The PDK used here is IHP SG13G2 with a modified .lib file: the timing, capacitance and power values were changed, while the .lef, .gds and wire RC files are unchanged. All results below are for the modified .lib, and differ from what the original PDK gives.

===== config.mk =====
export PLATFORM = ihp-sg13g2
export DESIGN_NAME = instruction_loader_flat
export DESIGN_NICKNAME = d
export VERILOG_FILES = /design/src/rtl/instruction_loader_pkg.sv /design/src/rtl/instruction_loader_if.sv /design/src/rtl/instruction_loader_timeout.sv /design/src/rtl/instruction_loader.sv /design/src/flat_wrapper.sv
export SDC_FILE = /design/constraint.sdc
export NUM_CORES = 1
export LEC_CHECK = 0
export ABC_AREA = 1
export BUFFER_PORTS_ARGS = -buffer_cell sg13g2_buf_4
export CAP_MARGIN = 25
export CORE_MARGIN = 20
export CORE_UTILIZATION = 62
export DETAILED_ROUTE_END_ITERATION = 6
export LIB_FILES = /design/modified/sg13g2_stdcell_typ_1p20V_25C.lib
export PLACE_DENSITY_LB_ADDON = 0.05
export SYNTH_ARGS = -nofsm -noshare
export SYNTH_HDL_FRONTEND = slang
export SYNTH_HIERARCHICAL = 1
export SYNTH_SLANG_ARGS = --single-unit

===== constraint.sdc =====
create_clock -name i_clk -period 3.3 [get_ports i_clk]
set_input_delay 0.165 -clock i_clk [delete_from_list [all_inputs] [get_ports i_clk]]
set_output_delay 0.165 -clock i_clk [all_outputs]
set_load 0.005 [all_outputs]

===== src/rtl/instruction_loader_pkg.sv =====
// Shared types and constants for the instruction loader: FSM state encoding,
// frame geometry and state-class helpers.
package instruction_loader_pkg;

    typedef enum logic [2:0] {
        ST_IDLE,
        ST_LEN_HI,
        ST_LEN_LO,
        ST_BYTE,
        ST_WRITE,
        ST_DONE,
        ST_ERROR
    } loader_state_t;

    localparam int LEN_BYTES  = 2;
    localparam int WORD_BYTES = 4;

    function automatic logic is_accepting(loader_state_t s);
        return s inside {ST_LEN_HI, ST_LEN_LO, ST_BYTE};
    endfunction

    function automatic logic is_busy(loader_state_t s);
        return s inside {ST_LEN_HI, ST_LEN_LO, ST_BYTE, ST_WRITE};
    endfunction

endpackage


===== src/rtl/instruction_loader_if.sv =====
// Byte-stream, instruction-memory write and core-control signals of the loader.
interface instruction_loader_if
    import instruction_loader_pkg::*;
#(
    parameter int ADDR_W = 8
);
    logic                     start;
    logic                     byte_valid;
    logic [7:0]               byte_data;
    logic                     byte_ready;
    logic                     imem_we;
    logic [ADDR_W-1:0]        imem_addr;
    logic [31:0]              imem_wdata;
    logic                     core_freeze;
    logic                     core_reset;
    logic                     busy;
    logic                     error;
    logic [8*LEN_BYTES-1:0]   words_loaded;

    modport master (
        output start, byte_valid, byte_data,
        input  byte_ready, imem_we, imem_addr, imem_wdata,
               core_freeze, core_reset, busy, error, words_loaded
    );

    modport slave (
        input  start, byte_valid, byte_data,
        output byte_ready, imem_we, imem_addr, imem_wdata,
               core_freeze, core_reset, busy, error, words_loaded
    );
endinterface


===== src/rtl/instruction_loader_timeout.sv =====
// Inter-byte idle watchdog: down-counter reloaded on clear, expires at terminal count.
module instruction_loader_timeout #(
    parameter int TIMEOUT_CYCLES = 50_000_000
) (
    input  logic i_clk,
    input  logic i_reset,
    input  logic i_clear,
    input  logic i_enable,
    output logic o_expired
);
    localparam int              CNT_W = (TIMEOUT_CYCLES > 1) ? $clog2(TIMEOUT_CYCLES) : 1;
    localparam logic [CNT_W-1:0] LOAD = CNT_W'(TIMEOUT_CYCLES - 1);

    logic [CNT_W-1:0] r_remaining;

    always_ff @(posedge i_clk or posedge i_reset) begin
        if (i_reset) begin
            r_remaining <= LOAD;
        end else if (i_clear) begin
            r_remaining <= LOAD;
        end else if (i_enable && (r_remaining != '0)) begin
            r_remaining <= r_remaining - CNT_W'(1);
        end
    end

    assign o_expired = i_enable && (r_remaining == '0);
endmodule


===== src/rtl/instruction_loader.sv =====
// Loads a length-prefixed big-endian word stream into instruction memory,
// freezing the core while loading and pulsing core_reset on success.
module instruction_loader
    import instruction_loader_pkg::*;
#(
    parameter int DEPTH          = 256,
    parameter int ADDR_W         = $clog2(DEPTH),
    parameter int TIMEOUT_CYCLES = 50_000_000
) (
    input  logic                 i_clk,
    input  logic                 i_reset,
    instruction_loader_if.slave  bus
);
    localparam int                 COUNT_W  = 8 * LEN_BYTES;
    localparam int                 IDX_W    = $clog2(WORD_BYTES);
    localparam logic [COUNT_W-1:0] DEPTH_W  = COUNT_W'(DEPTH);
    localparam logic [IDX_W-1:0]   LAST_IDX = IDX_W'(WORD_BYTES - 1);

    loader_state_t      r_state;
    loader_state_t      w_state_nxt;
    logic [IDX_W-1:0]   r_byte_idx;
    logic [31:0]        r_word;
    logic [COUNT_W-1:0] r_count;
    logic [COUNT_W-1:0] r_words_loaded;
    logic               r_byte_ready;
    logic               r_imem_we;
    logic               r_core_freeze;
    logic               r_core_reset;
    logic               r_busy;
    logic               r_error;

    logic               w_accept;
    logic               w_start_ok;
    logic               w_expired;
    logic [COUNT_W-1:0] w_len;
    logic [COUNT_W-1:0] w_words_inc;

    assign w_accept    = bus.byte_valid && r_byte_ready;
    assign w_start_ok  = bus.start && (r_state inside {ST_IDLE, ST_DONE, ST_ERROR});
    assign w_len       = {r_count[COUNT_W-1:8], bus.byte_data};
    assign w_words_inc = r_words_loaded + COUNT_W'(1);

    instruction_loader_timeout #(
        .TIMEOUT_CYCLES (TIMEOUT_CYCLES)
    ) u_timeout (
        .i_clk     (i_clk),
        .i_reset   (i_reset),
        .i_clear   (w_accept || w_start_ok),
        .i_enable  (is_accepting(r_state)),
        .o_expired (w_expired)
    );

    // A byte arriving on the same cycle the watchdog expires still wins.
    always_comb begin
        w_state_nxt = r_state;
        case (r_state)
            ST_IDLE, ST_DONE, ST_ERROR: begin
                if (bus.start) w_state_nxt = ST_LEN_HI;
            end
            ST_LEN_HI: begin
                if (w_accept)       w_state_nxt = ST_LEN_LO;
                else if (w_expired) w_state_nxt = ST_ERROR;
            end
            ST_LEN_LO: begin
                if (w_accept) begin
                    if (w_len == '0)          w_state_nxt = ST_DONE;
                    else if (w_len > DEPTH_W) w_state_nxt = ST_ERROR;
                    else                      w_state_nxt = ST_BYTE;
                end else if (w_expired) begin
                    w_state_nxt = ST_ERROR;
                end
            end
            ST_BYTE: begin
                if (w_accept) begin
                    if (r_byte_idx == LAST_IDX) w_state_nxt = ST_WRITE;
                end else if (w_expired) begin
                    w_state_nxt = ST_ERROR;
                end
            end
            ST_WRITE: begin
                w_state_nxt = (w_words_inc == r_count) ? ST_DONE : ST_BYTE;
            end
            default: w_state_nxt = ST_IDLE;
        endcase
    end

    // Outputs are registered from the next state so they line up with r_state.
    always_ff @(posedge i_clk or posedge i_reset) begin
        if (i_reset) begin
            r_state        <= ST_IDLE;
            r_byte_idx     <= '0;
            r_word         <= '0;
            r_count        <= '0;
            r_words_loaded <= '0;
            r_byte_ready   <= 1'b0;
            r_imem_we      <= 1'b0;
            r_core_freeze  <= 1'b0;
            r_core_reset   <= 1'b0;
            r_busy         <= 1'b0;
            r_error        <= 1'b0;
        end else begin
            r_state       <= w_state_nxt;
            r_byte_ready  <= is_accepting(w_state_nxt);
            r_busy        <= is_busy(w_state_nxt);
            r_core_freeze <= is_busy(w_state_nxt) || (w_state_nxt == ST_ERROR);
            r_error       <= (w_state_nxt == ST_ERROR);
            r_imem_we     <= (w_state_nxt == ST_WRITE);
            r_core_reset  <= (w_state_nxt == ST_DONE) && (r_state != ST_DONE);

            if (w_start_ok) begin
                r_words_loaded <= '0;
                r_byte_idx     <= '0;
            end

            if (w_accept) begin
                if (r_state == ST_LEN_HI) begin
                    r_count[COUNT_W-1:8] <= bus.byte_data;
                end else if (r_state == ST_LEN_LO) begin
                    r_count[7:0] <= bus.byte_data;
                end else if (r_state == ST_BYTE) begin
                    r_word     <= {r_word[23:0], bus.byte_data};
                    r_byte_idx <= r_byte_idx + IDX_W'(1);
                end
            end

            if (r_state == ST_WRITE) begin
                r_words_loaded <= w_words_inc;
            end
        end
    end

    assign bus.byte_ready   = r_byte_ready;
    assign bus.imem_we      = r_imem_we;
    assign bus.imem_addr    = r_words_loaded[ADDR_W-1:0];
    assign bus.imem_wdata   = r_word;
    assign bus.core_freeze  = r_core_freeze;
    assign bus.core_reset   = r_core_reset;
    assign bus.busy         = r_busy;
    assign bus.error        = r_error;
    assign bus.words_loaded = r_words_loaded;
endmodule


===== src/flat_wrapper.sv =====
// flat-port wrapper written by rule: the top's interface ports become plain ports
module instruction_loader_flat import instruction_loader_pkg::*;
#(
    parameter int DEPTH          = 256,
    parameter int ADDR_W         = $clog2(DEPTH),
    parameter int TIMEOUT_CYCLES = 50_000_000
)
  (i_clk, i_reset, bus_start, bus_byte_valid, bus_byte_data, bus_byte_ready, bus_imem_we, bus_imem_addr, bus_imem_wdata, bus_core_freeze, bus_core_reset, bus_busy, bus_error, bus_words_loaded);
  instruction_loader_if #(.ADDR_W(ADDR_W)) bus_i ();
  input  logic i_clk;
  input  logic i_reset;
  input wire logic [$bits(bus_i.start)-1:0] bus_start;
  input wire logic [$bits(bus_i.byte_valid)-1:0] bus_byte_valid;
  input wire logic [$bits(bus_i.byte_data)-1:0] bus_byte_data;
  output wire logic [$bits(bus_i.byte_ready)-1:0] bus_byte_ready;
  output wire logic [$bits(bus_i.imem_we)-1:0] bus_imem_we;
  output wire logic [$bits(bus_i.imem_addr)-1:0] bus_imem_addr;
  output wire logic [$bits(bus_i.imem_wdata)-1:0] bus_imem_wdata;
  output wire logic [$bits(bus_i.core_freeze)-1:0] bus_core_freeze;
  output wire logic [$bits(bus_i.core_reset)-1:0] bus_core_reset;
  output wire logic [$bits(bus_i.busy)-1:0] bus_busy;
  output wire logic [$bits(bus_i.error)-1:0] bus_error;
  output wire logic [$bits(bus_i.words_loaded)-1:0] bus_words_loaded;
  assign bus_i.start = bus_start;
  assign bus_i.byte_valid = bus_byte_valid;
  assign bus_i.byte_data = bus_byte_data;
  assign bus_byte_ready = bus_i.byte_ready;
  assign bus_imem_we = bus_i.imem_we;
  assign bus_imem_addr = bus_i.imem_addr;
  assign bus_imem_wdata = bus_i.imem_wdata;
  assign bus_core_freeze = bus_i.core_freeze;
  assign bus_core_reset = bus_i.core_reset;
  assign bus_busy = bus_i.busy;
  assign bus_error = bus_i.error;
  assign bus_words_loaded = bus_i.words_loaded;
  instruction_loader #(.DEPTH(DEPTH), .ADDR_W(ADDR_W), .TIMEOUT_CYCLES(TIMEOUT_CYCLES)) u_core (.i_clk(i_clk), .i_reset(i_reset), .bus(bus_i));
endmodule

===== ihp-sg13g2_excerpts/config.mk =====
# From ihp-sg13g2/config.mk (excerpt)
# A value set with ?= is a default, which the design's own settings replace.
export DONT_USE_CELLS += \
sg13g2_lgcp_1 \
sg13g2_sighold \
sg13g2_slgcp_1 \
sg13g2_dfrbp_2
export CORE_MARGIN ?= 17.5
export PLACE_DENSITY ?= 0.65
export MIN_ROUTING_LAYER    ?= Metal2
export MAX_ROUTING_LAYER    ?= Metal5

===== ihp-sg13g2_excerpts/tech.lef =====
# From ihp-sg13g2/lef/sg13g2_tech.lef (excerpt)
LAYER Metal1
  TYPE ROUTING ;
  DIRECTION HORIZONTAL ;
  PITCH 0.42 ;
  WIDTH 0.16 ;
END Metal1
LAYER Metal2
  TYPE ROUTING ;
  DIRECTION VERTICAL ;
  PITCH 0.48 ;
  WIDTH 0.20 ;
END Metal2
LAYER Metal3
  TYPE ROUTING ;
  DIRECTION HORIZONTAL ;
  PITCH 0.42 ;
  WIDTH 0.20 ;
END Metal3
LAYER Metal4
  TYPE ROUTING ;
  DIRECTION VERTICAL ;
  PITCH 0.48 ;
  WIDTH 0.20 ;
END Metal4
LAYER Metal5
  TYPE ROUTING ;
  DIRECTION HORIZONTAL ;
  PITCH 0.42 ;
  WIDTH 0.20 ;
END Metal5
# From ihp-sg13g2/lef/sg13g2_stdcell.lef (excerpt)
SITE CoreSite
  CLASS CORE ;
  SIZE 0.48 BY 3.78 ;
END CoreSite

===== ihp-sg13g2_excerpts/setRC.tcl =====
# From ihp-sg13g2/setRC.tcl (excerpt)
# Resistance in kohm and capacitance in pF, per um of wire. Final timing uses extracted values instead.
set_layer_rc -layer Metal2 -resistance 2.53519E-03 -capacitance 1.69121E-04
set_layer_rc -layer Metal3 -resistance 1.54329E-03 -capacitance 1.82832E-04
set_layer_rc -layer Metal4 -resistance 6.31424E-04 -capacitance 1.66454E-04
set_layer_rc -layer Metal5 -resistance 6.84051E-04 -capacitance 8.57431E-05
set_wire_rc -signal -resistance 2.07259E-03 -capacitance 1.73072E-04
set_wire_rc -clock -resistance 2.48603E-03 -capacitance 1.44812E-04

===== ihp-sg13g2_excerpts/modified/cells.lib =====
/* modified .lib: these are not the original PDK's values */
/* Excerpt of the modified library that the flow read. Cells: for some kinds of gate, the type with
   the most total area after synthesis (run 1). Some cells of the worst setup path after synthesis
   (run 1) are included. Some of that path's arcs have their delay table, with only the index points
   near the path's slews and loads. Of an arc's conditions, only those that set its delay on the
   path are kept. Further tables are examples, with their first few index points only. Everything
   else is left out. */
/* /design/modified/sg13g2_stdcell_typ_1p20V_25C.lib (modified) */
library (sg13g2_stdcell_typ_1p20V_25C) {
  delay_model : table_lookup;
  capacitive_load_unit (1,pf);
  leakage_power_unit : "1pW";
  time_unit : "1ns";
  voltage_unit : "1V";
  nom_voltage : 1.2;
  power_lut_template (POWER_7x7ds1) {
    variable_1 : input_transition_time;
    variable_2 : total_output_net_capacitance;
  }
  lu_table_template (TIMING_DELAY_7x7ds1) {
    variable_1 : input_net_transition;
    variable_2 : total_output_net_capacitance;
  }
  power_lut_template (passive_POWER_7x1ds1) {
    variable_1 : input_transition_time;
  }
  cell (sg13g2_a21oi_1) {
    area : 9.072;
    cell_leakage_power : 107.608;
    pin (Y) {
      direction : "output";
      function : "!((A1*A2)+B1)";
      max_capacitance : 0.3;
    }
    pin (A1) {
      direction : "input";
      capacitance : 0.00343587;
    }
    pin (A2) {
      direction : "input";
      capacitance : 0.00347642;
    }
    pin (B1) {
      direction : "input";
      capacitance : 0.00328125;
    }
  }
  cell (sg13g2_a221oi_1) {
    area : 14.5152;
    pin (Y) {
      direction : "output";
      function : "!((A1*A2)+(B1*B2)+C1)";
      max_capacitance : 0.3;
      timing () {
        related_pin : "A2";
        timing_sense : negative_unate;
        timing_type : combinational;
        when : "(A1 * B1 * !B2 * !C1)";
        cell_rise (TIMING_DELAY_7x7ds1) {
          index_1 ("0.0186, 0.0966");
          index_2 ("0.001, 0.0234, 0.039");
          values ( \
            "0.116249, 0.311913, 0.446399", \
            "0.14591, 0.342807, 0.477495" \
          );
        }
      }
    }
    pin (A1) {
      direction : "input";
      capacitance : 0.00338187;
    }
    pin (A2) {
      direction : "input";
      capacitance : 0.00342282;
    }
    pin (B1) {
      direction : "input";
      capacitance : 0.00333396;
    }
    pin (B2) {
      direction : "input";
      capacitance : 0.00344347;
    }
    pin (C1) {
      direction : "input";
      capacitance : 0.00325573;
    }
  }
  cell (sg13g2_and2_1) {
    area : 9.072;
    cell_leakage_power : 203.663;
    pin (X) {
      direction : "output";
      function : "(A*B)";
      max_capacitance : 0.3;
      timing () {
        related_pin : "A";
        timing_sense : positive_unate;
        timing_type : combinational;
        cell_rise (TIMING_DELAY_7x7ds1) {
          index_1 ("0.0186, 0.0966, 0.174");
          index_2 ("0.001, 0.0234");
          values ( \
            "0.0590048, 0.120223", \
            "0.0876536, 0.149738", \
            "0.106454, 0.169274" \
          );
        }
      }
    }
    pin (A) {
      direction : "input";
      capacitance : 0.00231373;
    }
    pin (B) {
      direction : "input";
      capacitance : 0.00230787;
    }
  }
  cell (sg13g2_buf_1) {
    area : 7.2576;
    cell_leakage_power : 87.1504;
    pin (X) {
      direction : "output";
      function : "A";
      max_capacitance : 0.3;
      timing () {
        related_pin : "A";
        timing_sense : positive_unate;
        timing_type : combinational;
        cell_rise (TIMING_DELAY_7x7ds1) {
          index_1 ("0.0186, 0.0966, 0.174");
          index_2 ("0.001, 0.0234, 0.039");
          values ( \
            "0.0332996, 0.0772611, 0.106457", \
            "0.0555928, 0.0999828, 0.129226", \
            "0.069538, 0.114422, 0.14361" \
          );
        }
      }
    }
    pin (A) {
      direction : "input";
      capacitance : 0.00269343;
    }
  }
  cell (sg13g2_dfrbpq_1) {
    area : 48.9888;
    cell_leakage_power : 382.887;
    pin (Q) {
      direction : "output";
      function : "IQ";
      max_capacitance : 0.3;
      timing () {
        related_pin : "CLK";
        timing_sense : non_unate;
        timing_type : rising_edge;
        cell_rise (TIMING_DELAY_7x7ds1) {
          index_1 ("0.0186, 0.0966");
          index_2 ("0.001, 0.0234, 0.039");
          values ( \
            "0.137555, 0.194969, 0.233087", \
            "0.170617, 0.228538, 0.266758" \
          );
        }
      }
    }
    pin (CLK) {
      direction : "input";
      capacitance : 0.00243732;
      internal_power () {
        rise_power (passive_POWER_7x1ds1) {
          index_1 ("0.0186, 0.0966");
          values ( \
            "0.0131457, 0.012686" \
          );
        }
      }
    }
    pin (D) {
      direction : "input";
      capacitance : 0.00124927;
    }
    pin (RESET_B) {
      direction : "input";
      capacitance : 0.00447626;
    }
    ff (IQ,IQN) {
      clear : "RESET_B'";
      clocked_on : "CLK";
      next_state : "D";
    }
  }
  cell (sg13g2_inv_1) {
    area : 5.4432;
    cell_leakage_power : 64.2633;
    pin (Y) {
      direction : "output";
      function : "!(A)";
      max_capacitance : 0.3;
      timing () {
        related_pin : "A";
        timing_sense : negative_unate;
        timing_type : combinational;
        cell_rise (TIMING_DELAY_7x7ds1) {
          index_1 ("0.0186, 0.0966, 0.174");
          index_2 ("0.001, 0.0234");
          values ( \
            "0.0127501, 0.0526361", \
            "0.0246967, 0.078975", \
            "0.0306648, 0.0998386" \
          );
        }
      }
      internal_power () {
        related_pin : "A";
        rise_power (POWER_7x7ds1) {
          index_1 ("0.0186, 0.0966");
          index_2 ("0.001, 0.0234");
          values ( \
            "0.00311266, 0.00400269", \
            "0.00311174, 0.00350724" \
          );
        }
      }
    }
    pin (A) {
      direction : "input";
      capacitance : 0.0026954;
    }
  }
  cell (sg13g2_mux2_1) {
    area : 18.144;
    cell_leakage_power : 399.069;
    pin (X) {
      direction : "output";
      function : "(!S*A0)+(S*A1)";
      max_capacitance : 0.3;
      timing () {
        related_pin : "A0";
        timing_sense : positive_unate;
        timing_type : combinational;
        cell_rise (TIMING_DELAY_7x7ds1) {
          index_1 ("0.0186, 0.0966, 0.174");
          index_2 ("0.001, 0.0234, 0.039");
          values ( \
            "0.0567666, 0.107509, 0.139404", \
            "0.0822841, 0.133266, 0.16523", \
            "0.0996486, 0.151272, 0.183339" \
          );
        }
      }
    }
    pin (A0) {
      direction : "input";
      capacitance : 0.00294738;
    }
    pin (A1) {
      direction : "input";
      capacitance : 0.00305769;
    }
    pin (S) {
      direction : "input";
      capacitance : 0.00535333;
    }
  }
  cell (sg13g2_nand2_1) {
    area : 7.2576;
    cell_leakage_power : 128.368;
    pin (Y) {
      direction : "output";
      function : "!(A*B)";
      max_capacitance : 0.3;
      internal_power () {
        related_pin : "B";
        rise_power (POWER_7x7ds1) {
          index_1 ("0.0186, 0.0966");
          index_2 ("0.001, 0.0234, 0.039");
          values ( \
            "0.00226342, 0.00243461, 0.00240597", \
            "0.00208641, 0.00227666, 0.00228269" \
          );
        }
      }
    }
    pin (A) {
      direction : "input";
      capacitance : 0.00334768;
    }
    pin (B) {
      direction : "input";
      capacitance : 0.00345462;
    }
  }
  cell (sg13g2_nand2_2) {
    area : 10.8864;
    pin (Y) {
      direction : "output";
      function : "!(A*B)";
      max_capacitance : 0.6;
      timing () {
        related_pin : "A";
        timing_sense : negative_unate;
        timing_type : combinational;
        cell_rise (TIMING_DELAY_7x7ds1) {
          index_1 ("0.0186, 0.0966");
          index_2 ("0.001, 0.0468");
          values ( \
            "0.0153336, 0.0650198", \
            "0.0292289, 0.097014" \
          );
        }
      }
    }
    pin (A) {
      direction : "input";
      capacitance : 0.00648628;
    }
    pin (B) {
      direction : "input";
      capacitance : 0.00662723;
    }
  }
  cell (sg13g2_nand3_1) {
    area : 9.072;
    pin (Y) {
      direction : "output";
      function : "!(A*B*C)";
      max_capacitance : 0.3;
      timing () {
        related_pin : "C";
        timing_sense : negative_unate;
        timing_type : combinational;
        cell_fall (TIMING_DELAY_7x7ds1) {
          index_1 ("0.0186, 0.0966, 0.174");
          index_2 ("0.001, 0.0234");
          values ( \
            "0.0428633, 0.144385", \
            "0.0621697, 0.167822", \
            "0.0749168, 0.187637" \
          );
        }
      }
    }
    pin (A) {
      direction : "input";
      capacitance : 0.00334053;
    }
    pin (B) {
      direction : "input";
      capacitance : 0.00349101;
    }
    pin (C) {
      direction : "input";
      capacitance : 0.00345584;
    }
  }
  cell (sg13g2_nor2_1) {
    area : 7.2576;
    cell_leakage_power : 98.679;
    pin (Y) {
      direction : "output";
      function : "!(A+B)";
      max_capacitance : 0.3;
    }
    pin (A) {
      direction : "input";
      capacitance : 0.00331434;
    }
    pin (B) {
      direction : "input";
      capacitance : 0.00318178;
    }
  }
  cell (sg13g2_nor3_1) {
    area : 9.072;
    pin (Y) {
      direction : "output";
      function : "!(A+B+C)";
      max_capacitance : 0.3;
      timing () {
        related_pin : "B";
        timing_sense : negative_unate;
        timing_type : combinational;
        cell_fall (TIMING_DELAY_7x7ds1) {
          index_1 ("0.0186, 0.0966");
          index_2 ("0.001, 0.0234, 0.039");
          values ( \
            "0.0194257, 0.0545356, 0.0782115", \
            "0.0394265, 0.0876246, 0.113048" \
          );
        }
      }
    }
    pin (A) {
      direction : "input";
      capacitance : 0.00328197;
    }
    pin (B) {
      direction : "input";
      capacitance : 0.00329426;
    }
    pin (C) {
      direction : "input";
      capacitance : 0.00315965;
    }
  }
  cell (sg13g2_o21ai_1) {
    area : 9.072;
    cell_leakage_power : 162.099;
    pin (Y) {
      direction : "output";
      function : "!((A1+A2)*B1)";
      max_capacitance : 0.3;
      timing () {
        related_pin : "A1";
        timing_sense : negative_unate;
        timing_type : combinational;
        cell_rise (TIMING_DELAY_7x7ds1) {
          index_1 ("0.0186, 0.0966");
          index_2 ("0.001, 0.0234, 0.039");
          values ( \
            "0.0447838, 0.14983, 0.221759", \
            "0.0638834, 0.171541, 0.24366" \
          );
        }
      }
    }
    pin (A1) {
      direction : "input";
      capacitance : 0.00367499;
    }
    pin (A2) {
      direction : "input";
      capacitance : 0.00364125;
    }
    pin (B1) {
      direction : "input";
      capacitance : 0.0034985;
    }
  }
  cell (sg13g2_xnor2_1) {
    area : 14.5152;
    cell_leakage_power : 249.302;
    pin (Y) {
      direction : "output";
      function : "!(A^B)";
      max_capacitance : 0.3;
      timing () {
        related_pin : "A";
        timing_sense : non_unate;
        timing_type : combinational;
        cell_rise (TIMING_DELAY_7x7ds1) {
          index_1 ("0.0186, 0.0966, 0.174");
          index_2 ("0.001, 0.0234, 0.039");
          values ( \
            "0.0386212, 0.132355, 0.196206", \
            "0.0581758, 0.155194, 0.219304", \
            "0.0703235, 0.174921, 0.239585" \
          );
        }
      }
    }
    pin (A) {
      direction : "input";
      capacitance : 0.00697102;
    }
    pin (B) {
      direction : "input";
      capacitance : 0.0063095;
    }
  }
}

The following results are with the modified .lib, not the original.
# After elaboration in Yosys (flattened, before gate mapping)

Cells that the tools add are included.

Order comparisons: 1
Multiplexer cells: 19
$add $sub $neg: 3
Reduce and logical (&&, ||, !) cells: 21
Bitwise gates (word level): 2
Eq/ne operators: 15

Operator list:

| cell                  | number |
|---|---|
| $mux 26               | 2 |
| $mux 16               | 2 |
| $mux 3                | 9 |
| $logic_not 26->1      | 1 |
| $reduce_bool 26->1    | 1 |
| $sub 26x1->26 const B | 1 |
| $eq 3x3->1 const B    | 6 |
| $add 16x1->16 const B | 1 |
| $eq 16x16->1          | 1 |
| $gt 16x9->1 const B   | 1 |
| $logic_not 16->1      | 1 |
| $pmux 3 s5            | 1 |
| $eq 3x2->1 const B    | 4 |
| $mux 2                | 5 |
| $reduce_bool 3->1     | 3 |
| $eq 3x1->1 const B    | 2 |
| $logic_and 1x1->1     | 5 |
| $reduce_and 4->1      | 1 |
| $reduce_bool 2->1     | 2 |
| $reduce_bool 4->1     | 1 |
| $logic_not 3->1       | 1 |
| $ne 3x3->1 const B    | 1 |
| $reduce_and 3->1      | 1 |
| $reduce_or 3->1       | 1 |
| 5 further kinds       | 7 |

Register bits: 101
Logic and storage cells: 74
Bits of input ports: 12
Output and inout bits: 62

# Logic depth before layout (Yosys ltp)

Gate-level depths: netlist (run 1).

Depth after elaboration: 9
Gate-level depth with buffers: 22

# Hierarchy

Netlist (run 1), hierarchy kept.

Modules (own cells, without submodules):

| module                     | area an instance (µm²) | instances | seq. area each (µm²) | cells each |
|---|---|---|---|---|
| instruction_loader         | 6533.7                 | 1         | 3674.2               | 418 |
| instruction_loader_timeout | 2946.6                 | 1         | 1273.7               | 218 |

# Worst setup path after synthesis (run 1)

No wires, ideal clock.

Path kind: register -> register
Start: register u_core.u_timeout.r_remaining[0]
End: register u_core.r_busy (netlist: u_core/bus.busy)
Stages on the path, launching flop included: 20
Library setup time: 0.103 ns
Arrival: 1.490 ns
Slack: 1.707 ns
Period minus slack after synthesis: 1.593 ns
Cells stage by stage: dfrbpq_1 nand2_2 nor3_2 nand3_1 nor3_2 nand3_1 nor3_2 nand3_1 nor2_1 nand2_1 nor2_1 inv_1 nor2_1 nor3_1 a221oi_1 nand2_1 inv_1 nand3_1 nand2_2 nand2_1

Word-level cells in the longest chain between the ends: 7

RTL lines:

| item                               | line                                                                         | RTL |
|---|---|---|
| start, declared                    | instruction_loader_timeout.sv:14                                             | `logic [CNT_W-1:0] r_remaining;` |
| start signal, assigned             | instruction_loader_timeout.sv:22                                             | `r_remaining <= r_remaining - CNT_W'(1);` |
| $logic_not 26->1 *                 | instruction_loader_timeout.sv:26                                             | `assign o_expired = i_enable && (r_remaining == '0);` |
| $logic_and 1x1->1 *                | instruction_loader_timeout.sv:26                                             |  |
| net u_core.w_expired               | instruction_loader.sv:34                                                     | `logic w_expired;` |
| $mux 3 *                           | instruction_loader.sv:62, instruction_loader.sv:69, instruction_loader.sv:76 |  |
| $mux 3, on equally long branches   | instruction_loader.sv:74, instruction_loader.sv:61, instruction_loader.sv:65 |  |
| $pmux 3 s5 *                       | instruction_loader.sv:56                                                     | `case (r_state)` |
| net u_core.w_state_nxt[0]          | instruction_loader.sv:20                                                     | `loader_state_t w_state_nxt;` |
| $eq 3x1->1 (tied with other cells) | instruction_loader_pkg.sv:23                                                 | `return s inside {ST_LEN_HI, ST_LEN_LO, ST_BYTE, ST_WRITE};` |
| $reduce_bool 4->1 *                | instruction_loader_pkg.sv:23                                                 |  |
| end signal, assigned               | instruction_loader.sv:104                                                    | `r_busy <= is_busy(w_state_nxt);` |
| end, declared                      | instruction_loader.sv:29                                                     | `logic r_busy;` |

Mark *: on every way through the listed nets, which the timed path passes. The rest lies on a longest branch.
A chain may end at the register's enable or synchronous reset.

# Worst setup path in the final report (run 1)

Same ends and word-level chain as after synthesis.

# The excerpt's cells in the synthesized netlist (run 1)

Instances and area:

| cell type                     | number | total area (µm²) |
|---|---|---|
| dfrbpq_1                      | 101    | 4947.9 |
| nand2_1                       | 128    | 929.0 |
| nand3_1                       | 61     | 553.4 |
| inv_1                         | 90     | 489.9 |
| nor2_1                        | 63     | 457.2 |
| o21ai_1                       | 49     | 444.5 |
| xnor2_1                       | 17     | 246.8 |
| a21oi_1                       | 23     | 208.7 |
| mux2_1                        | 11     | 199.6 |
| nor3_1                        | 20     | 181.4 |
| buf_1                         | 19     | 137.9 |
| nand2_2                       | 5      | 54.4 |
| a221oi_1                      | 2      | 29.0 |
| and2_1                        | 1      | 9.1 |
| types not in the excerpt (11) | 46     | 591.5 |
| all cells                     | 636    | 9480.2 |

# Cell delays on the worst setup path before layout (run 1)

No wires, ideal clock.

Path kind: register -> register
Launch clock arrival: 0.0000 ns

Arcs:

| cell type | arc      | transitions  | input transition (ns) | fanout | load capacitance (pF) | arc delay (ns) |
|---|---|---|---|---|---|---|
| dfrbpq_1  | CLK to Q | rise to rise | 0.0000                | 4      | 0.0202                | 0.1787 |
| nand2_2   | A to Y   | rise to fall | 0.0798                | 3      | 0.0156                | 0.0611 |
| nor3_2    | C to Y   | fall to rise | 0.0504                | 5      | 0.0199                | 0.1010 |
| nand3_1   | A to Y   | rise to fall | 0.1145                | 4      | 0.0180                | 0.1417 |
| nor3_2    | C to Y   | fall to rise | 0.1327                | 2      | 0.0061                | 0.0716 |
| nand3_1   | A to Y   | rise to fall | 0.0651                | 4      | 0.0179                | 0.1254 |
| nor3_2    | C to Y   | fall to rise | 0.1282                | 2      | 0.0068                | 0.0732 |
| nand3_1   | A to Y   | rise to fall | 0.0672                | 2      | 0.0090                | 0.0832 |
| nor2_1    | B to Y   | fall to rise | 0.0776                | 2      | 0.0072                | 0.0652 |
| nand2_1   | A to Y   | rise to fall | 0.0614                | 2      | 0.0066                | 0.0514 |
| nor2_1    | B to Y   | fall to rise | 0.0567                | 1      | 0.0027                | 0.0408 |
| inv_1     | A to Y   | rise to fall | 0.0348                | 1      | 0.0034                | 0.0186 |
| nor2_1    | A to Y   | fall to rise | 0.0125                | 3      | 0.0093                | 0.0626 |
| nor3_1    | B to Y   | rise to fall | 0.0685                | 1      | 0.0034                | 0.0368 |
| a221oi_1  | A2 to Y  | fall to rise | 0.0233                | 2      | 0.0060                | 0.1620 |
| nand2_1   | A to Y   | rise to fall | 0.1428                | 2      | 0.0039                | 0.0577 |
| inv_1     | A to Y   | fall to rise | 0.0424                | 2      | 0.0072                | 0.0286 |
| nand3_1   | C to Y   | rise to fall | 0.0257                | 1      | 0.0064                | 0.0691 |
| nand2_2   | A to Y   | fall to rise | 0.0687                | 3      | 0.0095                | 0.0357 |
| nand2_1   | A to Y   | rise to fall | 0.0292                | 1      | 0.0013                | 0.0258 |

Arrival: 1.4902 ns
Required time: 3.1974 ns
Slack: 1.7072 ns

The following results are with the modified .lib, not the original.
==> reports/results.txt, run 1 <==
In this design, the largest share of critical-path delay is due to simple AND/OR/NAND/NOR gates. The type of the tightest min-delay check is input port to flip-flop. Clock insertion delay at the later pin of the skew report: 0.23 ns. For the sequential cell area, the log shows 0.00495 mm2. After clock tree synthesis, the clock-pin slew on the worst setup and hold paths is 0.02 ns. The post-synthesis average cell area works out to 14.9 um2. The layout has 655 filler cells.

For this run, the slowest stage of the critical path takes 0.20 ns. The residual DRC count is 0, and the instance count after placement with tap cells included is 720. The cell with the largest stage delay on the worst path is sg13g2_dfrbpq_1. The worst register-to-register path ends at u_core/bus.busy. Setup violations remaining at the end of the flow were counted as 0. The tools report the number of nets in the finished design as 751. For the final routed database, the setup TNS stands at 0 ns.

Number of distinct library cells after synthesis: 25. The category of the worst setup path capture point was a flip-flop. The run finished, with violations left. The share of post-route cells with drive strength above 1 works out to 0.142. The die width works out to 164 um. The initial antenna violation count was 0; the routed wire length per instance was 22.7 um. In the post-synthesis netlist, the biggest area contributors are sg13g2_dfrbpq_1 (52%), sg13g2_nand2_1 (9.8%), sg13g2_nand3_1 (5.8%). The total count of hold-check failures in the final report is 0.

Data arrives at the worst endpoint at 2.01 ns. Share of the clock period used by the worst path: 0.573. Using the TritonRoute via totals, the vias-per-cell ratio works out to 5.98. The worst register-to-register path has a depth of 19. The number of nets handed over by synthesis was 648. The logs give 0.0895 for the overall track demand over capacity in global routing and 17 for the pin count of the biggest net entering global routing. The CTS H-tree depth was 4. Summed over all instances, the cell type with the most area after synthesis is sg13g2_dfrbpq_1. Of all nets on the critical path, the largest fanout is 5. The final reports fail on fanout limit.

The first routing iteration left 219 violations. The kind of critical path is flip-flop to flip-flop. The tools report the startpoint of the worst register-to-register path as u_core/u_timeout/r_remaining[0]. Number of port buffers: 73.

The cell count after synthesis came out at 636. The logs give 0.0105 mm2 for the area after detailed placement and 0.522 for the sequential element share of the synthesized area. Number of antenna-violating nets in the routed design: 0.

The run gives 4,531 as the via count of the first global-routing pass. The top cell type's share of synthesized area is 0.522, and the Yosys warning count is 5. The run gives 13,500 um as the half-perimeter wire length of the detailed placement result. Most used cell along the critical path: sg13g2_nand3_1.

Clock skew on the completed layout was measured at 0.00486 ns. The normalized max-slew margin is 0.857. Once layout is done, the placed cells without fillers occupy 0.0110 mm2. The logs give 1.41 ns for the minimum setup slack among reg-to-reg paths and 0.551 for the routability congestion estimate. The source of the worst hold timing path is bus_byte_data[6]. The cell area power density is 447 mW/mm2, and the required time of the worst setup path is 3.42 ns. The maximum frequency from static timing analysis was 529 MHz; the number of pins with negative max-slew slack in the final report was 0. In this run the vertical extent of the chip is 164 um.

The maximum number of buffers from clock root to sink was 2; the total clock buffers created by CTS was 17. The number of buffers and inverters on the critical path is 2, and the max-capacitance violation count is 0. Standard-cell row count: 32. The type of element launching the critical path was a flip-flop. The tree is rooted in a sg13g2_buf_4. The area taken by multi-input logic gates is 0.00378 mm2. The routed layout has 4,475 vias.

Compared with the post-synthesis result, the final layout area differs by 16.2%. For this run the aggregate overflow at the end of global routing stands at 0. The total number of tap cells was 0. After synthesis the netlist holds a flip-flop and latch count of 101.

The run gives 0 as the cts-stage hold buffer count. The starting density of the core is 0.635, and the final instance count without filler cells is 748. Traced cell by cell, the critical path runs through nand2_2, nor3_2, nand3_1, nor3_2, nand3_1, nor3_2, nand3_1, nor2_1, nand2_1, nor2_1, inv_1, nor2_1, nor3_1, a221oi_1, nand2_1, inv_1, nand3_1, nand2_2, nand2_1. For the pin with the worst max-slew slack, the measured transition is 0.359 ns. Setup repair after global routing left no endpoint under its margin. 74 I/O pins were placed. The time the worst path needs with I/O delays and setup is 1.89 ns. TritonCTS built the clock tree.

The logs give 4 for the number of iterations in the first detailed-routing pass and 0 for the post-cts sizing count. The number of max-fanout violations in the final report came out at 1. In this run the static leakage power is 281 nW.

The core box area is 0.0149 mm2, and the worst ir drop on vdd is 4.93 mV. In this run the cell area of the synthesized design comes to 0.00948 mm2. The tree built by TritonCTS fans out to 101 sinks.

The endpoint with the worst hold slack was u_core/r_count[14]. The final layout contains routed wiring with a total length of 16,900 um. The post-CTS setup repair buffer count came out at 0.

The wire length of the first global-routing pass came out at 27,800 um. Along the worst hold path, the cell count comes to 3. The number of antenna diodes in the final layout is 0.

The floorplan step defined a die boundary enclosing 0.0268 mm2.
stage by stage:
stage	worst slack [ns]	power (mW)	util	hold slack (ns)
2_1_floorplan	1.71	3.47	-	0.228
3_3_place_gp	1.57	3.96	0.707	0.238
3_5_place_dp	1.46	4.00	0.707	0.243
4_1_cts	1.44	4.95	0.738	0.0567
5_1_grt	1.22	5.12	0.738	0.0481
6_report	1.41	4.93	0.738	0.0624
final cells by class:
class | instances | share of cell area
timing repair buffer | 110 | 0.121
multi-input combinational | 419 | 0.343
inverter | 90 | 0.0445
clock buffer | 28 | 0.0428
sequential | 101 | 0.449
tightest hold or removal path, stage by stage:
cell and delay [ns]:
sg13g2_buf_4 0.04, sg13g2_nand2_1 0.03, sg13g2_o21ai_1 0.02
layer usage:
metal   up-vias  GRT usage  wire length, um
Metal3      129      0.138             7470
Metal2     2013      0.230             8930
Metal1     2331          -                -
Metal5        -          0                1
Metal4        2    0.00138              544
Yosys cell counts:
master,instances
sg13g2_nand2_1,128
sg13g2_dfrbpq_1,101
sg13g2_inv_1,90
sg13g2_nor2_1,63
sg13g2_nand3_1,61
sg13g2_o21ai_1,49
sg13g2_a21oi_1,23
sg13g2_nor3_1,20
sg13g2_buf_1,19
sg13g2_xnor2_1,17
sg13g2_mux2_1,11
sg13g2_nor2b_1,11
sg13g2_nor3_2,9
sg13g2_nand4_1,6
sg13g2_nand2_2,5
sg13g2_nor4_1,4
sg13g2_xor2_1,4
sg13g2_buf_2,3
sg13g2_nand2b_1,3
sg13g2_a221oi_1,2
sg13g2_buf_4,2
sg13g2_nor2b_2,2
sg13g2_and2_1,1
sg13g2_buf_16,1
sg13g2_buf_8,1
flip-flops by register name, summed over array words and instances (netlist names):
register                      flops
u_core/r_byte_idx                 2
u_core/r_count                   16
u_core/bus.byte_ready             1
u_core/bus.imem_we                1
u_core/bus.busy                   1
u_core/bus.error                  1
u_core/bus.core_reset             1
u_core/r_state                    3
u_core/bus.core_freeze            1
u_core/bus.imem_wdata            32
u_core/u_timeout/r_remaining     26
u_core/bus.words_loaded          16
kinds of logic after synthesis:
group | count (synthesis) | share of synthesized area
AO/OA/AOI/OAI | 74 | 0.0720
XOR/XNOR | 21 | 0.0322
flip-flops | 101 | 0.522
buffers and inverters | 116 | 0.0794
AND/OR/NAND/NOR | 313 | 0.273
multiplexers | 11 | 0.0211
how the worst max path moves through the flow:
stage                                         start               to  slack [ns]  cells past startpoint
floorplan           u_core/u_timeout/r_remaining[0]  u_core/bus.busy        1.71                     19
global placement    u_core/u_timeout/r_remaining[0]  u_core/bus.busy        1.57                     19
global route        u_core/u_timeout/r_remaining[0]  u_core/bus.busy        1.22                     19
detailed placement  u_core/u_timeout/r_remaining[0]  u_core/bus.busy        1.46                     19
CTS                 u_core/u_timeout/r_remaining[0]  u_core/bus.busy        1.44                     19
finish              u_core/u_timeout/r_remaining[0]  u_core/bus.busy        1.41                     19
cells in the final DEF, fill, tap and decap left out, drive strengths merged:
master and n:
xor2 4, buf 138, nand2b 3, dfrbpq 101, mux2 11, inv 90, a21oi 23, nand3 61
nor2 63, nand4 6, a221oi 2, nor2b 13, nor4 4, xnor2 17, nor3 29, o21ai 49
nand2 133, and2 1
power breakdown:
part | total, mW | switching [mW] | internal, mW
combinational | 1.26 | 0.522 | 0.737
sequential | 2.72 | 0.172 | 2.55
clock | 0.944 | 0.294 | 0.649
No activity file was read; power rests on OpenSTA's default activity.
==> run 2: changes to the inputs <==
--- a/config.mk
+++ b/config.mk
@@ -9,7 +9,7 @@
 export BUFFER_PORTS_ARGS = -buffer_cell sg13g2_buf_4
 export CAP_MARGIN = 25
 export CORE_MARGIN = 20
-export CORE_UTILIZATION = 62
+export CORE_UTILIZATION = 58
 export DETAILED_ROUTE_END_ITERATION = 6
 export LIB_FILES = /design/modified/sg13g2_stdcell_typ_1p20V_25C.lib
 export PLACE_DENSITY_LB_ADDON = 0.05
==> constraint.sdc (replaced) <==
create_clock -name i_clk -period 1.75 [get_ports i_clk]
set_input_delay 0.0875 -clock i_clk [delete_from_list [all_inputs] [get_ports i_clk]]
set_output_delay 0.0875 -clock i_clk [all_outputs]
set_load 0.005 [all_outputs]
The following results are with the modified .lib, not the original.
==> run 2 against run 1 <==
Net effect:
- combinational power rose by 94%
- clock skew rose by 0.0035 ns
- global-route usage fell by 0.53 points
- core utilization fell by 2.9 points
- largest power group unchanged
- wire length rose by 3.9%
- largest cell class unchanged
- the flow still finishes with violations (fanout limit)
- worst setup slack got worse by 1.3 ns
==> reports/results.txt, run 2 (synthesis results as in run 1) <==
TritonCTS built the clock tree. The type of the tightest min-delay check was input port to flip-flop (unchanged). The first element of the critical path was u_core/u_timeout/r_remaining[1] (was u_core/u_timeout/r_remaining[0]). The most common cell after layout, fill and taps aside was sg13g2_nand2_1 (unchanged).

The cell with the largest stage delay on the worst path was sg13g2_dfrbpq_1 (unchanged). The antenna diode count came out at 0 (unchanged). The pin count of the biggest net entering global routing is 17 (unchanged).

The via count normalized by instance count works out to 5.83 (was 5.98). The core box area was 0.0159 mm2 (was 0.0149 mm2); the max-capacitance violation count was 0 (unchanged). The tools report the startpoint of the worst register-to-register path as u_core/u_timeout/r_remaining[1] (was u_core/u_timeout/r_remaining[0]). The tools report the final instance count without filler cells as 776 (was 748). The worst ir drop on vdd was 34.0 mV (was 4.93 mV); the maximum number of buffers from clock root to sink was 2 (unchanged). Type of element launching the critical path: a flip-flop (unchanged). The final global-route overflow total is 0 (unchanged). The tools report the minimum setup slack among reg-to-reg paths as 0.13 ns (was 1.41 ns). Routed wire length on Metal3: 7730 um (was 7470 um).

The logs give 0 (unchanged) for the number of antenna-violating nets in the routed design and 0.0282 mm2 (was 0.0268 mm2) for the die footprint. Share of post-route cells with drive strength above 1: 0.146 (was 0.142). The final standard cell area without fillers came out at 0.0113 mm2 (was 0.0110 mm2). The tools report the starting density of the core as 0.595 (was 0.635). The tools report the accumulated negative setup slack as 0 ns (unchanged). The most used cell along the critical path was sg13g2_nand3_1 (unchanged).

Number of vias in the routed layout: 4,527 (was 4,475). For the half-perimeter wire length of the detailed placement result, the log shows 13,500 um (about the same). Maximum net fanout on the critical path: 3 (was 5).

The number of iterations in the first detailed-routing pass was 4 (unchanged); the instance count after placement with tap cells included was 727 (was 720). The wire length of the first global-routing pass is 28,000 um (was 27,800 um). Number of setup violations in the final report: 0 (unchanged). The number of pins with negative max-slew slack in the final report is 0 (unchanged). List of cells traversed by the critical path: nand2_2, nor3_2, nand3_1, nor3_2, nand3_1, nor3_2, nand3_1, nor2_1, nand2_1, nor2_1, inv_1, nor2_2, nor3_1, a221oi_1, nand2_1, inv_1, nand3_1, nand2_2, nand2_1 (was nand2_2, nor3_2, nand3_1, nor3_2, nand3_1, nor3_2, nand3_1, nor2_1, nand2_1, nor2_1, inv_1, nor2_1, nor3_1, a221oi_1, nand2_1, inv_1, nand3_1, nand2_2, nand2_1). The initial antenna violation count came out at 0 (unchanged). The total number of tap cells was 0 (unchanged); the clock slew seen by the registers of the worst setup and hold paths was 0.02 ns (about the same). The logs give 0.0842 (was 0.0895) for the overall track demand over capacity in global routing and 1.74 ns (was 2.01 ns) for the arrival time of data at the critical path endpoint. The run gives 1 (unchanged) as the number of max-fanout violations in the final report. Critical register-to-register path endpoint: u_core/bus.busy (unchanged). The required time of the worst setup path came out at 1.87 ns (was 3.42 ns). The share of the clock period used by the worst path was 0.925 (was 0.573). For the worst hold slack after final layout, the log shows 0.0313 ns (was 0.0624 ns). The area after detailed placement was 0.0106 mm2 (was 0.0105 mm2); the number of flip-flops under the largest register name was 32 (unchanged).

The logs give 315 nW (was 281 nW) for the leakage power of the design and 9360 um (was 8930 um) for the total routed wire length on the Metal2 layer. The CTS H-tree depth is 4 (unchanged), and the die outline height is 168 um (was 164 um). The tools report the number of nets in the finished design as 779 (was 751). The critical path's largest stage delay works out to 0.19 ns (was 0.20 ns).

The worst setup slack before clock tree synthesis is 0.134 ns (was 1.46 ns). The relative area change from synthesis to final layout was 19.2% (was 16.2%). The slew at the pin with the worst max-slew slack is 0.310 ns (was 0.359 ns).

The run gives 0.876 (was 0.857) as the normalized max-slew margin. The initial DRC count is 255 (was 219). The largest clock skew in the final design is 0.00839 ns (was 0.00486 ns). Kind of critical path: flip-flop to flip-flop (unchanged). Violations in the final reports: fanout limit (unchanged). The die width works out to 168 um (was 164 um).

The number of top-level pins was 74 (unchanged); the cell area power density was 829 mW/mm2 (was 447 mW/mm2). The final worst-path setup slack was 0.132 ns (was 1.41 ns); the total count of hold-check failures in the final report was 0 (unchanged). The residual DRC count was 0 (unchanged).

Count of clock tree sinks: 101 (unchanged). The run finished, with violations left. The routability congestion estimate was 0.537 (was 0.551). The standard-cell row count is 33 (was 32).

The number of port buffers is 73 (unchanged). The endpoint of the most critical setup path was u_core/bus.busy (unchanged). The routed wire length came out at 17,600 um (was 16,900 um).

For the final standard cell utilization of the core, the log shows 0.710 (was 0.738). Commonest cells after routing, fill and taps aside: sg13g2_nand2_1 (128), sg13g2_dfrbpq_1 (99), sg13g2_inv_1 (90) (was sg13g2_nand2_1 (128), sg13g2_dfrbpq_1 (101), sg13g2_inv_1 (90)). Category of the worst setup path capture point: a flip-flop (unchanged). The total clock buffers created by CTS is 17 (unchanged), and the final total power is 9.37 mW (was 4.93 mW). The routed wire length per instance is 22.7 um (about the same), and the via count of the first global-routing pass is 4,491 (was 4,531). The worst reg2reg path depth came out at 19 (unchanged). The time the worst path needs with I/O delays and setup is 1.62 ns (was 1.89 ns). For the detailed-routed wire length on Metal4, the log shows 514 um (was 544 um). The library cell used as clock root buffer was sg13g2_buf_4 (unchanged). The clock insertion delay at the later pin of the skew report was 0.23 ns (about the same); the maximum frequency from static timing analysis was 618 MHz (was 529 MHz).
## run 2: cell types whose count changed in the layout (fill, tap and decap cells not counted)
cell and change:
sg13g2_buf_1 +18, sg13g2_nor3_1 -1, sg13g2_nor2_2 +1, sg13g2_dlygate4sd3_1 +7, sg13g2_nor3_2 +1, sg13g2_dfrbpq_1 -2
sg13g2_dfrbpq_2 +2, sg13g2_buf_2 +3, sg13g2_nor2_1 -1
## run 2: how the worst min path moves through the flow
stage	from	to	cells after the start
2_1_floorplan	bus_byte_data[2]	u_core/r_count[10]	2
3_3_place_gp	bus_byte_data[3]	u_core/r_count[11]	3
3_5_place_dp	bus_byte_data[3]	u_core/r_count[11]	3
4_1_cts	bus_byte_data[4]	u_core/r_count[4]	3
5_1_grt	i_reset	u_core/bus.imem_wdata[17]	2
6_report	bus_byte_data[4]	u_core/r_count[4]	3
## run 2: where the power goes
group          switching, mW  internal [mW]
combinational           1.01           1.43
sequential             0.323           4.82
clock                  0.565           1.22
## run 2: area by class of cell
class                      instances  area (um2)
sequential                       101        4950
fill                             752        4620
multi-input combinational        419        3790
timing repair buffer             138        1600
inverter                          90         490
clock buffer                      28         472
## run 2: routing by layer
| metal | up-vias | share of wire | track usage |
|---|---|---|---|
| Metal2 | 2039 | 0.53 | 0.213 |
| Metal1 | 2378 | - | - |
| Metal5 | - | 0 | 0 |
| Metal4 | 0 | 0.029 | 0.000647 |
| Metal3 | 110 | 0.44 | 0.133 |
## run 2: worst max-delay path: cells and delay by family, from the launching register on
family	cells	cell delay [ns]
and+or+nand+nor	16	1.07
AOI/OAI and AO/OA	1	0.18
DFF	1	0.19
buffers and inverters	2	0.06
## run 2: what timing repair did
| item | in CTS | in global routing |
|---|---|---|
| setup buffers | 0 | 14 |
| setup endpoints to repair | 0 | 5 |
| hold buffers | 7 | 0 |
| hold endpoints to repair | 14 | 0 |
| gates resized for setup | 0 | 4 |
==> run 3: changes to the inputs <==
--- a/config.mk
+++ b/config.mk
@@ -8,6 +8,7 @@
 export ABC_AREA = 1
 export BUFFER_PORTS_ARGS = -buffer_cell sg13g2_buf_4
 export CAP_MARGIN = 25
+export CORE_ASPECT_RATIO = 1.2
 export CORE_MARGIN = 20
 export CORE_UTILIZATION = 58
 export DETAILED_ROUTE_END_ITERATION = 6
The following results are with the modified .lib, not the original.
==> run 3 against run 2 <==
Net effect:
- critical path depth stayed put
- the flow still finishes with violations (fanout limit)
- critical path type unchanged
- sequential cell count stayed put
- first-iteration DRC count stayed put
- power is 0.51% lower
- largest power group unchanged
- die area is 0.15% higher
- via count is 0.91% lower
- register-to-register slack hardly changed
- combinational power is 2% lower
==> reports/results.txt, run 3 (synthesis results as in run 1) <==
Share of the clock period used by the worst path: 0.916 (was 0.925). The run gives 0 (unchanged) as the total count of hold-check failures in the final report. The tools report the number of top-level pins as 74 (unchanged). The die outline height is 180 um (was 168 um). The antenna diode count is 0 (unchanged). The die width works out to 157 um (was 168 um).

Endpoint with the worst hold slack: u_core/r_count[4] (unchanged). The run gives 4 (unchanged) as the CTS H-tree depth. The routed wire length came out at 17,300 um (was 17,600 um).

The kind of critical path was flip-flop to flip-flop (unchanged). The tools report the initial DRC count as 255 (unchanged). The required time of the worst setup path is 1.88 ns (was 1.87 ns). The combinational group share of total power came out at 0.258 (was 0.260). Cell with the largest stage delay on the worst path: sg13g2_dfrbpq_1 (unchanged).

The clock insertion delay at the later pin of the skew report is 0.24 ns (was 0.23 ns). Accumulated negative setup slack: 0 ns (unchanged). The instance count along the most critical hold path works out to 3 (unchanged). The normalized max-slew margin came out at 0.887 (was 0.876). The die footprint came out at 0.0282 mm2 (about the same). The routed wire length per instance is 22.6 um (was 22.7 um), and the half-perimeter wire length of the detailed placement result is 13,800 um (was 13,500 um). The arrival time of data at the critical path endpoint is 1.74 ns (about the same). The number of port buffers was 73 (unchanged); the leakage power of the design was 312 nW (was 315 nW). The pin count of the biggest net entering global routing is 17 (unchanged). The overall track demand over capacity in global routing is 0.0861 (was 0.0842).

The most common cell after layout, fill and taps aside is sg13g2_nand2_1 (unchanged). Setup repair after global routing left no endpoint under its margin. The minimum setup slack among reg-to-reg paths was 0.15 ns (was 0.13 ns). The internal cell power is 7.46 mW (was 7.47 mW). The worst setup slack before clock tree synthesis is 0.160 ns (was 0.134 ns). The wire length of the first global-routing pass is 28,200 um (was 28,000 um). The clock slew seen by the registers of the worst setup and hold paths came out at 0.02 ns (about the same). The worst reg2reg path depth was 19 (unchanged). Commonest cells after routing, fill and taps aside: sg13g2_nand2_1 (128), sg13g2_dfrbpq_1 (100), sg13g2_inv_1 (90) (was sg13g2_nand2_1 (128), sg13g2_dfrbpq_1 (99), sg13g2_inv_1 (90)).

The tools report the number of nets in the finished design as 769 (was 779). The maximum net fanout on the critical path is 3 (unchanged). The final worst-path setup slack was 0.146 ns (was 0.132 ns).

The run gives 0.550 (was 0.549) as the sequential share of power. The tools report the startpoint of the worst register-to-register path as u_core/u_timeout/r_remaining[1] (unchanged). The tools report the core box area as 0.0158 mm2 (was 0.0159 mm2).

The run gives 0 (unchanged) as the number of setup violations in the final report. The type of element launching the critical path is a flip-flop (unchanged). The worst ir drop on vdd is 9.69 mV (was 34.0 mV). The number of pins with negative max-slew slack in the final report came out at 0 (unchanged).

The kind of cell with the highest combined delay on the critical path is simple AND/OR/NAND/NOR gates (unchanged). Critical register-to-register path endpoint: u_core/bus.busy (unchanged). The number of antenna-violating nets in the routed design is 0 (unchanged). The maximum number of buffers from clock root to sink came out at 2 (unchanged). The via count of the first global-routing pass was 4,484 (was 4,491); the count of clock tree sinks was 101 (unchanged). The library cell used as clock root buffer is sg13g2_buf_4 (unchanged). The fraction of power spent switching nets is 0.199 (was 0.203).

For the net load switching power, the log shows 1.86 mW (was 1.90 mW). The maximum frequency from static timing analysis came out at 624 MHz (was 618 MHz). Violations in the final reports: fanout limit (unchanged).

Share of post-route cells with drive strength above 1: 0.142 (was 0.146). Number of vias in the routed layout: 4,486 (was 4,527). List of cells traversed by the critical path: nand2_2, nor3_2, nand3_1, nor3_2, nand3_1, nor3_2, nand3_1, nor2_1, nand2_1, nor2_1, inv_1, nor2_2, nor3_1, a221oi_1, nand2_1, inv_1, nand3_1, nand2_2, nand2_1 (unchanged). The tools report the max-capacitance violation count as 0 (unchanged). The time the worst path needs with I/O delays and setup works out to 1.60 ns (was 1.62 ns). For the routability congestion estimate, the log shows 0.531 (was 0.537). Number of flip-flops under the largest register name: 32 (unchanged).

The category of the worst setup path capture point was a flip-flop (unchanged). The most used cell along the critical path is sg13g2_nand3_1 (unchanged). The clock power share is 0.192 (was 0.191).

The relative area change from synthesis to final layout works out to 18.3% (was 19.2%). The type of the tightest min-delay check is input port to flip-flop (unchanged). The via count normalized by instance count is 5.86 (was 5.83). The number of max-fanout violations in the final report is 1 (unchanged), and the total number of tap cells is 0 (unchanged). The run finished, with violations left.

Initial antenna violation count: 0 (unchanged). TritonCTS built the clock tree. Source of the worst hold timing path: bus_byte_data[4] (unchanged).

The slew at the pin with the worst max-slew slack is 0.283 ns (was 0.310 ns), and the total clock buffers created by CTS is 17 (unchanged). The largest clock skew in the final design was 0.00532 ns (was 0.00839 ns); the residual DRC count was 0 (unchanged). Worst hold slack after final layout: 0.0147 ns (was 0.0313 ns).

The number of buffers and inverters on the critical path was 2 (unchanged). The standard-cell row count is 36 (was 33), and the cell area power density is 831 mW/mm2 (was 829 mW/mm2). The total stage count of the critical path works out to 19 (unchanged). For the final global-route overflow total, the log shows 0 (unchanged). The critical path's largest stage delay is 0.19 ns (about the same), and the starting density of the core is 0.600 (was 0.595).

The number of iterations in the first detailed-routing pass was 4 (unchanged).
[run 3: area by class of cell]
type | count | area [um2]
Inverter | 90 | 490
Multi-Input combinational cell | 419 | 3780
Timing Repair Buffer | 128 | 1520
Clock buffer | 28 | 472
Sequential cell | 101 | 4950
Fill cell | 750 | 4590
[run 3: worst reg2reg max path, delay by kind of cell, from the launching register on]
family | cells | stage delay [ns]
buffers and inverters | 2 | 0.06
AND/OR/NAND/NOR | 16 | 1.10
flip-flops | 1 | 0.19
AO/OA/AOI/OAI | 1 | 0.17
[run 3: worst max-delay path by stage]
stage / from / endpoint / slack, ns
global route: u_core/u_timeout/r_remaining[1] / u_core/bus.busy / 0.01
CTS: u_core/u_timeout/r_remaining[0] / u_core/bus.busy / 0.12
detailed placement: u_core/u_timeout/r_remaining[0] / u_core/bus.busy / 0.16
floorplan: u_core/u_timeout/r_remaining[0] / u_core/bus.busy / 0.16
finish: u_core/u_timeout/r_remaining[1] / u_core/bus.busy / 0.15
global placement: u_core/u_timeout/r_remaining[0] / u_core/bus.core_freeze / 0.20
[run 3: layer usage]
layer,routed length (um),vias to the layer above,share of wire,track usage
Metal2,9920,1996,0.57,0.236
Metal3,6570,126,0.38,0.117
Metal4,809,2,0.047,0.00441
Metal1,-,2362,-,-
Metal5,17,-,0.00098,0
[run 3: what timing repair did]
item                       4_1_cts  5_1_grt
setup endpoints to repair        0        3
setup buffers                    0        2
hold endpoints to repair        21        0
gates resized for setup          0        2
hold buffers                     7        0
[run 3: power by group through the flow]
| stage | clock network, mW | logic (mW) | registers [mW] |
|---|---|---|---|
| after floorplan | 0 | 1.49 | 5.06 |
| after global placement | 0 | 2.35 | 5.15 |
| after detailed placement | 0 | 2.40 | 5.16 |
| after CTS | 1.82 | 2.42 | 5.13 |
| after global routing | 1.90 | 2.62 | 5.18 |
| final | 1.79 | 2.40 | 5.13 |
[run 3: per-stage QoR]
step / instance area (um2) / power (mW) / util / cells
floorplan: 9480 / 6.55 / - / 636
global placement: 10600 / 7.50 / 0.671 / 729
detailed placement: 10600 / 7.56 / 0.671 / 729
CTS: 11200 / 9.37 / 0.708 / 764
global route: 11200 / 9.71 / 0.710 / 766
finish: 11200 / 9.32 / 0.710 / 766
